File: src/rtl/fp_round_pack.sv
// rtl/fp_round_pack.sv - round-to-nearest-even and IEEE-754 single packing, two-stage pipeline
// Stage 1 rounds the significand; stage 2 renormalizes on carry and resolves zero/flush/overflow.
module fp_round_pack #(
  parameter int MANTISSA_N = 25,
  parameter int EXP_N      = 8,
  parameter int RESULT_N   = 32
) (
  input  logic                  clock,
  input  logic                  reset,
  input  logic                  in_valid,
  output logic                  in_ready,
  input  logic                  sign,
  input  logic [EXP_N-1:0]      exp,
  input  logic [MANTISSA_N-1:0] mantissa,
  input  logic                  sticky,
  output logic                  out_valid,
  input  logic                  out_ready,
  output logic [RESULT_N-1:0]   result,
  output logic                  inexact,
  output logic                  overflow,
  output logic                  underflow
);
  localparam int FRAC_N = MANTISSA_N - 2;

  logic                  s1_valid;
  logic                  s1_sign;
  logic [EXP_N-1:0]      s1_exp;
  logic [MANTISSA_N-1:0] s1_sig;
  logic                  s1_inexact;
  logic                  s1_is_zero;
  logic                  s2_valid;
  logic                  s1_advance;

  logic                  round_up;
  logic [MANTISSA_N-1:0] sig_next;

  assign s1_advance = !s2_valid || out_ready;
  assign in_ready   = !s1_valid || s1_advance;
  assign out_valid  = s2_valid;

  assign round_up = mantissa[0] & (sticky | mantissa[1]);
  assign sig_next = {1'b0, mantissa[MANTISSA_N-1:1]} + {{(MANTISSA_N-1){1'b0}}, round_up};

  always_ff @(posedge clock) begin
    if (in_valid && in_ready) begin
      s1_sign    <= sign;
      s1_exp     <= exp;
      s1_sig     <= sig_next;
      s1_inexact <= mantissa[0] | sticky;
      s1_is_zero <= (mantissa == '0) && !sticky;
    end
  end

  logic [EXP_N:0]        exp_r;
  logic [FRAC_N-1:0]     frac;
  logic [RESULT_N-1:0]   pack_result;
  logic                  pack_inexact;
  logic                  pack_overflow;
  logic                  pack_underflow;

  always_comb begin
    exp_r = {1'b0, s1_exp};
    frac  = s1_sig[FRAC_N-1:0];
    // A rounding carry leaves 1.000..0; shifting right by one yields a zero fraction.
    if (s1_sig[MANTISSA_N-1]) begin
      exp_r = {1'b0, s1_exp} + {{EXP_N{1'b0}}, 1'b1};
      frac  = s1_sig[MANTISSA_N-2:1];
    end
    pack_result    = {s1_sign, exp_r[EXP_N-1:0], frac};
    pack_inexact   = s1_inexact;
    pack_overflow  = 1'b0;
    pack_underflow = 1'b0;
    if (s1_is_zero) begin
      pack_result  = '0;
      pack_inexact = 1'b0;
    end else if (s1_exp == '0) begin
      pack_result    = {s1_sign, {(RESULT_N-1){1'b0}}};
      pack_underflow = 1'b1;
    end else if (exp_r >= {1'b0, {EXP_N{1'b1}}}) begin
      pack_result   = {s1_sign, {EXP_N{1'b1}}, {FRAC_N{1'b0}}};
      pack_overflow = 1'b1;
      pack_inexact  = 1'b1;
    end
  end

  always_ff @(posedge clock) begin
    if (reset) begin
      s1_valid  <= 1'b0;
      s2_valid  <= 1'b0;
      result    <= '0;
      inexact   <= 1'b0;
      overflow  <= 1'b0;
      underflow <= 1'b0;
    end else begin
      if (in_ready) begin
        s1_valid <= in_valid;
      end
      if (s1_advance) begin
        s2_valid <= s1_valid;
      end
      // Output word only changes when a new result moves in, so it holds under backpressure.
      if (s1_advance && s1_valid) begin
        result    <= pack_result;
        inexact   <= pack_inexact;
        overflow  <= pack_overflow;
        underflow <= pack_underflow;
      end
    end
  end
endmodule

File: config.mk
export PLATFORM = ihp-sg13g2
export DESIGN_NAME = fp_round_pack
export DESIGN_NICKNAME = d
export VERILOG_FILES = /design/src/rtl/fp_round_pack.sv
export SDC_FILE = /design/constraint.sdc
export NUM_CORES = 1
export LEC_CHECK = 0
export BUFFER_PORTS_ARGS = -buffer_cell sg13g2_buf_1
export CAP_MARGIN = 25
export CORE_MARGIN = 18
export CORE_UTILIZATION = 55
export DETAILED_ROUTE_END_ITERATION = 12
export MAX_ROUTING_LAYER = Metal4
export PLACE_DENSITY = 0.77
export SLEW_MARGIN = 10
export SYNTH_ARGS = -nofsm -noshare
export SYNTH_HDL_FRONTEND = slang
export SYNTH_SLANG_ARGS = --single-unit
File: constraint.sdc
create_clock -name clock -period 1.6 [get_ports clock]
set_clock_uncertainty 0.1 [all_clocks]
set_input_delay 0.24 -clock clock [delete_from_list [all_inputs] [get_ports clock]]
set_output_delay 0.24 -clock clock [all_outputs]
set_load 0.1 [all_outputs]
== After elaboration in Yosys (flattened, before gate mapping) ==
Cells that the tools add are included.

* Mux-type cells: 13
* Equal/unequal tests: 0
* Bitwise gates (word level): 3
* $mul: 0
* Div/mod/pow operators: 0
* Reduce and logical (&&, ||, !) cells: 10
* Add/sub/neg operators: 2
* Shift operators: 0
* Magnitude comparators: 1

{| class="wikitable"
|+ Operator list
! cell !! count
|-
| $mux W31 || 2
|-
| $mux W32 || 1
|-
| $add A24 B1 Y25 || 1
|-
| $logic_not A25 Y1 || 1
|-
| $mux W23 || 1
|-
| $add A8 B1 Y9 const B || 1
|-
| $ge A9 B8 Y1 const B || 1
|-
| $mux W9 || 1
|-
| $logic_not A8 Y1 || 1
|-
| $mux W1 || 8
|-
| $logic_and A1 B1 Y1 || 3
|-
| $logic_not A1 Y1 || 3
|-
| $logic_or A1 B1 Y1 || 2
|-
| $or A1 B1 Y1 || 2
|-
| $and A1 B1 Y1 || 1
|}

* Input port bits: 39
* Memory bits (writable): 0
* Memories: 0
* Word-level logic and storage cells: 40
* Output and inout bits: 37
* Latch bits: 0
* Register bits: 73
* Memory bits (read-only): 0

== Depth between registers and ports, before layout ==
Gate-level depths: netlist of the first run.

* Depth in word-level cells: 6
* Gate-level depth with buffers: 8
* Mapped depth without buffers: 5

== Worst setup path before layout of the first run ==
OpenSTA, ideal clock, no wires.

* Path type: register to register
* Start: register s2_valid (netlist: out_valid)
* End: register s1_exp[5]
* Data required time: 1378 ps
* Slack: -307 ps
* Period minus slack after synthesis: 1907 ps
* Library setup time: 122 ps
* Buffers on the path: 2
* Arrival: 1685 ps
* Stages on the path, launching flop included: 7
* Cell sequence: dfrbpq_1 nand2b_1 or2_1 nand2_1 buf_1 buf_1 mux2_1

* Longest elaborated chain between the ends: 4

{| class="wikitable"
|+ Ends and longest elaborated chain
! what !! line !! source
|-
| from (decl) || 31 || <nowiki>logic s2_valid;</nowiki>
|-
| from (signal assigned) || 99 || <nowiki>s2_valid <= s1_valid;</nowiki>
|-
| $logic_not A1 Y1 || 37 || <nowiki>assign s1_advance = !s2_valid || out_ready;</nowiki>
|-
| $logic_or A1 B1 Y1 || 37 ||
|-
| $logic_or A1 B1 Y1 || 38 || <nowiki>assign in_ready = !s1_valid || s1_advance;</nowiki>
|-
| via in_ready || 11 || <nowiki>output logic in_ready,</nowiki>
|-
| $logic_and A1 B1 Y1 || 45 || <nowiki>if (in_valid && in_ready) begin</nowiki>
|-
| to (signal assigned) || 47 || <nowiki>s1_exp <= exp;</nowiki>
|-
| to (decl) || 27 || <nowiki>logic [EXP_N-1:0] s1_exp;</nowiki>
|}

The timed path passes the listed nets, and every way through them passes these cells.
A chain may end at the register's enable or synchronous reset.

== Final worst setup path of the first run ==
* Start: register s2_valid (netlist: out_valid)
* End: output in_ready

* Longest elaborated chain between the ends: 3

{| class="wikitable"
|+ Ends and longest elaborated chain
! what !! line
|-
| $logic_not A1 Y1 || 37
|-
| $logic_or A1 B1 Y1 || 37
|-
| $logic_or A1 B1 Y1 || 38
|-
| to (decl) || 11
|}

No other way between the ends.

==> run_results.csv, run 1 <==
group,metric,value,unit
pwr,clockPowerShare,0.297,
critical_path,critPathSlowestCell,"buf_1",
clock_tree,cts_resized,0,
final_layout,antenna_cells,0,
yosys,ys.flop_type,"dfrbpq_1",
critical_path,worstPathRequired,1.26,ns
placed_design,dpl_cell_area,7760,sq um
final_layout,area_growth,28.3,%
pwr,power.density,533,nW/um^2
critical_path,cp-start-kind,"register",
pwr,sw_frac_of_total,0.201,
placed_design,pre_cts_slack,0.0166,ns
timing,rsz0062_at_grt,"false",
timing,drv_fanout,1,
pwr,peakVddDrop,4.86,mV
placed_design,place.detailed.hpwl,9.71,mm
grt,grt_max_degree,17,
die,dieArea,21100,sq um
yosys,netlist_instances,390,
timing,hold_viol_final,0,
die,start_util,0.571,
grt,grt_remaining_overflow,0,
yosys,yosysWarnings,1,
timing,finalSetupTns,0,ns
critical_path,r2r-start,"s1_exp[5]$_DFFE_PP_",
min_path,hold_depth,3,
grt,grt_first_pass_wirelength,19.9,mm
timing,min_period_over_period,0.924,
critical_path,end_kind,"primary output",
clock_tree,cts_tree,"done",
placed_design,port_buffers,75,
timing,worstMarginPinSlew,0.430,ns
drt,wire_per_inst,20.5,microns
run_status,status,"finished with violations",
clock_tree,cts_buffers,17,
drt,firstDrtPassIters,4,
yosys,synth_area,6550,sq um
critical_path,worstRegToRegCells,5,
pwr,intPower,3.58,mW
drt,drc,0,
die,die_w,145,microns
pwr,leakagePower,236,nW
yosys,synth_seq_cells,73,
pwr,comb_power_share,0.106,
final_layout,n_fill_cell,548,
yosys,avgSynthCellArea,16.8,sq um
min_path,hold_end,"s1_inexact$_DFFE_PP_",
final_layout,nNetsFinal,619,
job,cap_violations,0,
timing,maxSlewHeadroom,0.828,
pwr,p_total,4.48,mW
timing,max_clock_freq,677,MHz
critical_path,regToRegSetupSlack,0.18,ns
final_layout,ff_latch_area,3580,sq um
final_layout,drive_gt1_frac,0.0438,
die,n_tap_cell,0,
grt,grt_pass1_vias,3226,
clock_tree,cts_num_sinks,73,
final_layout,final_common_cell,"buf_1",
critical_path,arrival,1.14,ns
grt,grt.total_usage,0.116,
yosys,yosysSeqAreaShare,0.546,
clock_tree,holdBufCountCts,10,
final_layout,stdcell_area,8410,sq um
drt,num_vias,3156,
pwr,p_sw,0.899,mW
drt,routed_wirelength,12.2,mm
die,row_count,28,
timing,period_needed,1.48,ns
drt,ant_nets,0,
critical_path,crit_path_cell_trace,"nand2b_1, or2_2, buf_1",
timing,hold_ws,0.0576,ns
critical_path,path_max_fanout,6,
die,die_y,145,microns
timing,fin_ws,0.122,ns
die,core_area,11500,sq um
min_path,hold_path_class,"input pin to register",
pwr,seq_power_share,0.597,
critical_path,cpPeakStageDelay,0.29,ns
grt,antenna_found_initial,0,
clock_tree,cts_root_buf,"buf_4",
clock_tree,clk_pin_slew_worst_paths,0.03,ns
clock_tree,cts_setup_buffers,0,
run_status,violations,"fanout limit",
clock_tree,clkLatencyLatePin,0.34,ns
critical_path,reg2reg_to,"result[22]$_SDFFE_PP0P_",
placed_design,place.gp.congestion,0.678,
critical_path,worstSetupPathType,"register to primary output",
clock_tree,clk_path_buf_depth,2,
timing,setup_viol,0,
final_layout,multi_input_area,2780,sq um
clock_tree,h-tree-depth,4,
min_path,holdCritStartpoint,"sticky",
drt,dr.first_iter.drc_count,228,
yosys,synthDistinctLibCells,25,
final_layout,final_cell_mix,"buf_1, tiehi, nand2_1, dfrbpq_1, o21ai_1",
timing,finalMaxSlewViolations,0,
die,pin_count,76,
drt,viasPerCell,5.32,
## layer usage
metal | up-vias | track usage | wire length [microns]
Metal1 | 1727 | - | -
Metal2 | 1387 | 0.208 | 6200
Metal3 | 42 | 0.132 | 5720
Metal4 | 0 | 0.00131 | 223
Metal5 | - | - | 0
## metrics by stage
step	cells	util
global placement	551	0.676
finish	593	0.733
floorplan	462	-
CTS	593	0.733
detailed placement	551	0.676
global route	593	0.733
## power by group through the flow
stage	Combinational [mW]	Clock, mW	Sequential, mW
floorplan	0.188	0	2.83
global placement	0.447	0	2.70
detailed placement	0.458	0	2.70
CTS	0.474	1.36	2.68
global route	0.519	1.45	2.69
finish	0.475	1.33	2.68
## area by class of cell
| type | count | area share |
|---|---|---|
| inverter | 7 | 0.00453 |
| sequential | 73 | 0.425 |
| tie | 73 | 0.0630 |
| timing repair buffer | 119 | 0.118 |
| clock buffer | 25 | 0.0535 |
| clock inverter | 7 | 0.00453 |
| multi-input combinational | 289 | 0.331 |
## cells in the mapped netlist (4+ instances only)
| cell | instances | area, sq um |
|---|---|---|
| dfrbpq_1 | 73 | 3580 |
| nand2_1 | 72 | 523 |
| o21ai_1 | 56 | 508 |
| a21oi_1 | 35 | 318 |
| nor2b_1 | 23 | 209 |
| buf_1 | 17 | 123 |
| xor2_1 | 17 | 247 |
| nand3_1 | 14 | 127 |
| nand4_1 | 13 | 142 |
| mux2_1 | 10 | 181 |
| nor2_1 | 10 | 72.6 |
| nor4_1 | 9 | 98.0 |
| inv_1 | 7 | 38.1 |
| xnor2_1 | 6 | 87.1 |
| a21o_1 | 5 | 63.5 |
| nand2b_1 | 5 | 45.4 |
| nor3_1 | 4 | 36.3 |
## cell families (layout without fill, tap and decap cells)
logic type / count (synthesis) / after routing / share of synthesized area
multiplexers: 10 / 10 / 0.0277
AO/OA/AOI/OAI: 97 / 97 / 0.137
XOR/XNOR: 23 / 23 / 0.0509
other: 1 / 73 / 0.00111
AND/OR/NAND/NOR: 159 / 159 / 0.208
flip-flops: 73 / 73 / 0.546
buffers and inverters: 27 / 158 / 0.0288
## flip-flops by register name, summed over array words and instances, names as in the netlist
register    cells
out_valid       1
underflow       1
s1_sig         25
s1_inexact      1
s1_valid        1
s1_is_zero      1
s1_exp          8
s1_sign         1
inexact         1
result         32
overflow        1
## worst max-delay path: cells and delay by family, from the launching register on
kind,cells,cell delay (ns)
buffers and inverters,1,0.29
DFF,1,0.19
and+or+nand+nor,2,0.32
## worst max path at each step
stage | start | end | depth (start not counted)
2_1_floorplan | out_valid$_SDFFE_PP0P_ | s1_exp[6]$_DFFE_PP_ | 6
3_3_place_gp | mantissa[2] | s1_sig[14]$_DFFE_PP_ | 7
3_5_place_dp | mantissa[2] | s1_sig[16]$_DFFE_PP_ | 6
4_1_cts | out_valid$_SDFFE_PP0P_ | in_ready | 3
5_1_grt | out_valid$_SDFFE_PP0P_ | in_ready | 3
6_report | out_valid$_SDFFE_PP0P_ | in_ready | 3
No activity file was read; power rests on OpenSTA's default activity.
==> inputs of run 2 (changes only) <==
- ABC_AREA: unset -> 1
- CORE_UTILIZATION: 55 -> 56
- PLACE_DENSITY: 0.77 -> 0.78
==> run_results.csv, run 2 <==
group,metric,value,unit
final_layout,drive_gt1_frac,0.0978,
clock_tree,clk_pin_slew_worst_paths,0.03,ns
die,start_util,0.582,
pwr,p_total,4.52,mW
yosys,ys.flop_type,"dfrbpq_1",
run_status,status,"finished with violations",
critical_path,arrival,1.72,ns
timing,setup_viol,1,
timing,hold_viol_final,0,
critical_path,worstSetupPathType,"input pin to register",
timing,fin_ws,-0.00147,ns
drt,num_vias,3427,
drt,firstDrtPassIters,4,
clock_tree,cts_tree,"done",
drt,drc,0,
critical_path,critPathSlowestCell,"nor3_2",
drt,viasPerCell,5.08,
grt,antenna_found_initial,0,
timing,maxSlewHeadroom,0.826,
final_layout,area_growth,33.6,%
final_layout,final_common_cell,"buf_1",
grt,grt.total_usage,0.122,
timing,finalMaxSlewViolations,0,
pwr,leakagePower,215,nW
final_layout,final_cell_mix,"buf_1, nand2_1, tiehi, dfrbpq_1, a21oi_1",
pwr,p_sw,0.945,mW
critical_path,cp-start-kind,"input pin",
clock_tree,h-tree-depth,4,
pwr,power.density,501,nW/um^2
timing,max_clock_freq,624,MHz
die,die_y,146,microns
min_path,hold_path_class,"input pin to register",
timing,finalSetupTns,-0.00147,ns
critical_path,path_max_fanout,3,
yosys,synth_area_leader_cell,"dfrbpq_1",
pwr,seq_power_share,0.589,
clock_tree,clkLatencyLatePin,0.33,ns
drt,wire_per_inst,19.5,microns
placed_design,port_buffers,75,
critical_path,worstPathRequired,1.72,ns
final_layout,antenna_cells,0,
clock_tree,clk_path_buf_depth,2,
critical_path,end_kind,"register",
yosys,synthDistinctLibCells,22,
yosys,yosysSeqAreaShare,0.530,
final_layout,reg_top3,"result x32, s1_sig x25, s1_exp x8",
die,dieArea,21200,sq um
yosys,avgSynthCellArea,15.1,sq um
grt,grt_max_degree,17,
final_layout,largest-register,"result",
grt,grt_remaining_overflow,0,
yosys,yosysMostFrequentCell,"nand2_1",
timing,min_period_over_period,1.00,
pwr,comb_power_share,0.136,
timing,worstMarginPinSlew,0.437,ns
drt,dr.first_iter.drc_count,137,
drt,routed_wirelength,13.1,mm
timing,rsz0062_at_grt,"true",
critical_path,crit_path_cell_trace,"buf_16, nand2_2, nor3_2, nand4_1, nor3_2, nand4_1, nor3_2, nand4_1, nor3_2, nand4_1, nand2_2, nand2_2, nand2_2, nand2_1",
clock_tree,cts_num_sinks,73,
pwr,sw_frac_of_total,0.209,
yosys,synthTopCellsByCount,"nand2_1, dfrbpq_1, a21oi_1, inv_1, o21ai_1",
drt,ant_nets,0,
yosys,synth_seq_cells,73,
placed_design,place.detailed.hpwl,10.5,mm
yosys,synth_top_area_frac,0.530,
job,cap_violations,0,
pwr,peakVddDrop,8.05,mV
die,core_area,11600,sq um
die,pin_count,76,
clock_tree,cts_root_buf,"buf_4",
placed_design,place.gp.congestion,0.719,
pwr,clockPowerShare,0.275,
critical_path,cpPeakStageDelay,0.18,ns
yosys,synth_area,6740,sq um
yosys,yosysWarnings,1,
pwr,intPower,3.57,mW
clock_tree,cts_buffers,17,
die,die_w,146,microns
yosys,netlist_instances,447,
run_status,violations,"fanout limit, setup timing",
die,row_count,28,
final_layout,nNetsFinal,709,
timing,drv_fanout,1,
die,n_tap_cell,0,
grt,grt_first_pass_wirelength,21.1,mm
final_layout,largest_register_ffs,32,
grt,grt_pass1_vias,3617,
yosys,synthTopCellsByArea,"dfrbpq_1, nand2_1, a21oi_1, o21ai_1, nand2b_1",
timing,period_needed,1.60,ns
-- run 2: layer usage --
metal / global-route usage / wire length [microns] / share of wire / up-vias
Metal5: - / 0 / 0 / -
Metal1: - / - / - / 1906
Metal4: 0 / 264 / 0.020 / 0
Metal3: 0.146 / 6220 / 0.47 / 67
Metal2: 0.211 / 6670 / 0.51 / 1454
-- run 2: what timing repair did --
action	in CTS	in global routing
setup endpoints to repair	3	39
resized for setup	2	18
pin swaps	0	1
setup buffers	2	2
hold buffers	9	0
hold endpoints to repair	9	0
gates cloned	0	0
-- run 2: logic make-up after synthesis --
family	count (synthesis)	share of synthesized area
DFF	73	0.530
AOI/OAI and AO/OA	108	0.148
other	1	0.00108
xor gates and xnor gates	13	0.0280
muxes	3	0.00807
buffers and inverters	69	0.0619
and+or+nand+nor	180	0.223
-- run 2: power groups by stage --
stage / clock network [mW] / registers (mW) / logic [mW]
2_1_floorplan: 0 / 2.85 / 0.285
3_3_place_gp: 0 / 2.68 / 0.570
3_5_place_dp: 0 / 2.68 / 0.583
4_1_cts: 1.26 / 2.66 / 0.599
5_1_grt: 1.34 / 2.67 / 0.672
6_report: 1.24 / 2.66 / 0.615
-- run 2: final timing paths --
check	endpoint	cells past startpoint	start	slack, ns
setup / recovery	s1_sig[23]$_DFFE_PP_	14	mantissa[1]	-0.001
hold / removal	s1_sig[22]$_DFFE_PP_	3	mantissa[23]	0.04
setup reg to reg	s1_exp[1]$_DFFE_PP_	8	s1_valid$_SDFFE_PP0P_	0.12
hold reg to reg	result[11]$_SDFFE_PP0P_	2	result[11]$_SDFFE_PP0P_	0.20
-- run 2: area by class of cell --
type	count	area, sq um
Clock buffer	17	392
Clock inverter	7	38.1
Fill cell	504	2570
Inverter	46	283
Multi-Input combinational cell	304	2840
Sequential cell	73	3580
Tie cell	73	530
Timing Repair Buffer	155	1350
-- run 2: critical path, delay by kind of cell --
family,cells,cell delay [ns]
AND/OR/NAND/NOR,13,1.43
buffers and inverters,1,0.05
-- run 2: metrics by stage --
| step | utilization | hold WS (ns) | std cells | instance area [sq um] | worst slack, ns |
|---|---|---|---|---|---|
| floorplan | - | 0.168 | 519 | 7580 | -0.420 |
| global placement | 0.713 | 0.191 | 636 | 8260 | -0.237 |
| detailed placement | 0.714 | 0.194 | 638 | 8280 | -0.364 |
| CTS | 0.766 | 0.0239 | 673 | 8870 | 0.00109 |
| global route | 0.778 | 0.0154 | 675 | 9010 | -0.168 |
| finish | 0.778 | 0.0382 | 675 | 9010 | -0.00147 |
==> inputs of run 3 (changes only) <==
- CELL_PAD_IN_SITES_DETAIL_PLACEMENT: unset -> 0
- CELL_PAD_IN_SITES_GLOBAL_PLACEMENT: unset -> 1
- CORE_UTILIZATION: 56 -> 43
- PLACE_DENSITY: 0.78 -> 0.77
- SKIP_CTS_REPAIR_TIMING: unset -> 1
==> run_results.csv, run 3 (synthesis gave the netlist of run 2 again) <==
group,metric,value,unit
drt,ant_nets,0,
final_layout,drive_gt1_frac,0.0954,
min_path,hold_depth,3,
timing,maxSlewHeadroom,0.828,
grt,grt_first_pass_wirelength,20.6,mm
clock_tree,cts_root_buf,"buf_4",
timing,finalMaxSlewViolations,0,
timing,min_period_over_period,0.977,
critical_path,crit_start,"mantissa[1]",
die,core_area,15100,sq um
drt,dr.first_iter.drc_count,83,
grt,grt_remaining_overflow,0,
die,start_util,0.447,
min_path,hold_path_class,"input pin to register",
drt,drc,0,
final_layout,largest_register_ffs,32,
placed_design,place.gp.congestion,0.654,
clock_tree,cts_tree,"done",
grt,antenna_found_initial,0,
clock_tree,h-tree-depth,4,
placed_design,place.detailed.hpwl,10.5,mm
clock_tree,clkLatencyLatePin,0.34,ns
drt,wire_per_inst,19.5,microns
grt,grt_pass1_vias,3537,
timing,max_clock_freq,640,MHz
final_layout,final_cell_mix,"buf_1, nand2_1, tiehi, dfrbpq_1, a21oi_1",
final_layout,finalNonFillerCells,671,
critical_path,worstSetupPathType,"input pin to register",
final_layout,nNetsFinal,705,
job,cap_violations,0,
critical_path,crit_end,"s1_sig[23]$_DFFE_PP_",
timing,period_needed,1.56,ns
timing,drv_fanout,1,
timing,hold_viol_final,0,
drt,routed_wirelength,13.1,mm
run_status,status,"finished with violations",
critical_path,crit_buf_inv,1,
pwr,power.density,506,nW/um^2
clock_tree,cts_buffers,17,
drt,num_vias,3284,
timing,setup_viol,0,
critical_path,arrival,1.68,ns
critical_path,critPathSlowestCell,"nand4_1",
clock_tree,clk_pin_slew_worst_paths,0.03,ns
clock_tree,clk_path_buf_depth,2,
final_layout,area_growth,32.9,%
critical_path,r2r-start,"s1_exp[1]$_DFFE_PP_",
final_layout,final_common_cell,"buf_1",
final_layout,ff_latch_area,3580,sq um
drt,firstDrtPassIters,4,
die,row_count,32,
placed_design,pre_cts_slack,-0.340,ns
timing,rsz0062_at_grt,"true",
critical_path,path_max_fanout,3,
grt,grt.total_usage,0.0973,
critical_path,worst-path-stages,14,
critical_path,worstRegToRegCells,14,
pwr,peakVddDrop,13.5,mV
final_layout,antenna_cells,0,
die,die_w,161,microns
critical_path,end_kind,"register",
die,die_y,161,microns
final_layout,largest-register,"result",
critical_path,cpPeakStageDelay,0.17,ns
grt,grt_max_degree,17,
critical_path,cp_top_family,"simple AND/OR/NAND/NOR gates",
final_layout,n_fill_cell,849,
timing,fin_ws,0.0372,ns
die,pin_count,76,
run_status,violations,"fanout limit",
clock_tree,cts_num_sinks,73,
final_layout,multi_input_area,2820,sq um
placed_design,dpl.cell_count,635,
critical_path,cp-start-kind,"input pin",
pwr,leakagePower,425,nW
critical_path,worstPathRequired,1.72,ns
critical_path,regToRegSetupSlack,0.16,ns
die,dieArea,26000,sq um
final_layout,reg_top3,"result x32, s1_sig x25, s1_exp x8",
critical_path,reg2reg_to,"result[14]$_SDFFE_PP0P_",
die,n_tap_cell,0,
timing,worstMarginPinSlew,0.432,ns
drt,viasPerCell,4.89,
placed_design,port_buffers,75,
critical_path,crit_path_cell_trace,"buf_16, nand2_2, nor3_2, nand4_1, nor3_2, nand4_1, nor3_2, nand4_1, nor3_2, nand4_1, nand2_2, nand2_2, nand2_1, nand2_1",
run 3: how the worst min path moves through the flow:
stage / startpoint / to
after floorplan: s1_sig[23]$_DFFE_PP_ / s1_sig[23]$_DFFE_PP_
after global placement: result[5]$_SDFFE_PP0P_ / result[5]$_SDFFE_PP0P_
after detailed placement: result[9]$_SDFFE_PP0P_ / result[9]$_SDFFE_PP0P_
after CTS: reset / result[5]$_SDFFE_PP0P_
after global routing: mantissa[23] / s1_sig[22]$_DFFE_PP_
final: mantissa[23] / s1_sig[22]$_DFFE_PP_
run 3: layer usage:
metal	share of wire	GRT usage	wire length, microns	up-vias
Metal1	-	-	-	1891
Metal2	0.49	0.159	6460	1369
Metal3	0.50	0.125	6540	24
Metal4	0.0075	0	98	0
Metal5	0	-	0	-
run 3: layout make-up:
| type | count | area share |
|---|---|---|
| flip-flops and latches | 73 | 0.399 |
| multi-input cells | 304 | 0.315 |
| repair buffers | 151 | 0.147 |
| tie cells | 73 | 0.0591 |
| clock buffers | 17 | 0.0437 |
| inverters | 46 | 0.0318 |
| clock inverters | 7 | 0.00425 |
run 3: tightest hold or removal path: cells and delay by family:
kind	cells	cell delay (ns)
AOI/OAI and AO/OA	2	0.11
buffers and inverters	1	0.08
run 3: power by group:
group	total [mW]	switching, mW	internal [mW]
combinational	0.605	0.412	0.193
clock	1.27	0.500	0.766
sequential	2.66	0.0509	2.61
total	4.53	0.963	3.57
run 3: through the flow:
| step | area, sq um | hold slack (ns) | util | power (mW) | TNS (ns) |
|---|---|---|---|---|---|
| floorplan | 7580 | 0.168 | - | 3.13 | -9.43 |
| global placement | 8240 | 0.187 | 0.546 | 3.25 | -1.73 |
| detailed placement | 8240 | 0.196 | 0.546 | 3.26 | -2.61 |
| CTS | 8670 | -0.0495 | 0.574 | 4.54 | 0 |
| global route | 8960 | 0.0189 | 0.594 | 4.71 | -0.672 |
| finish | 8960 | 0.0353 | 0.594 | 4.53 | 0 |
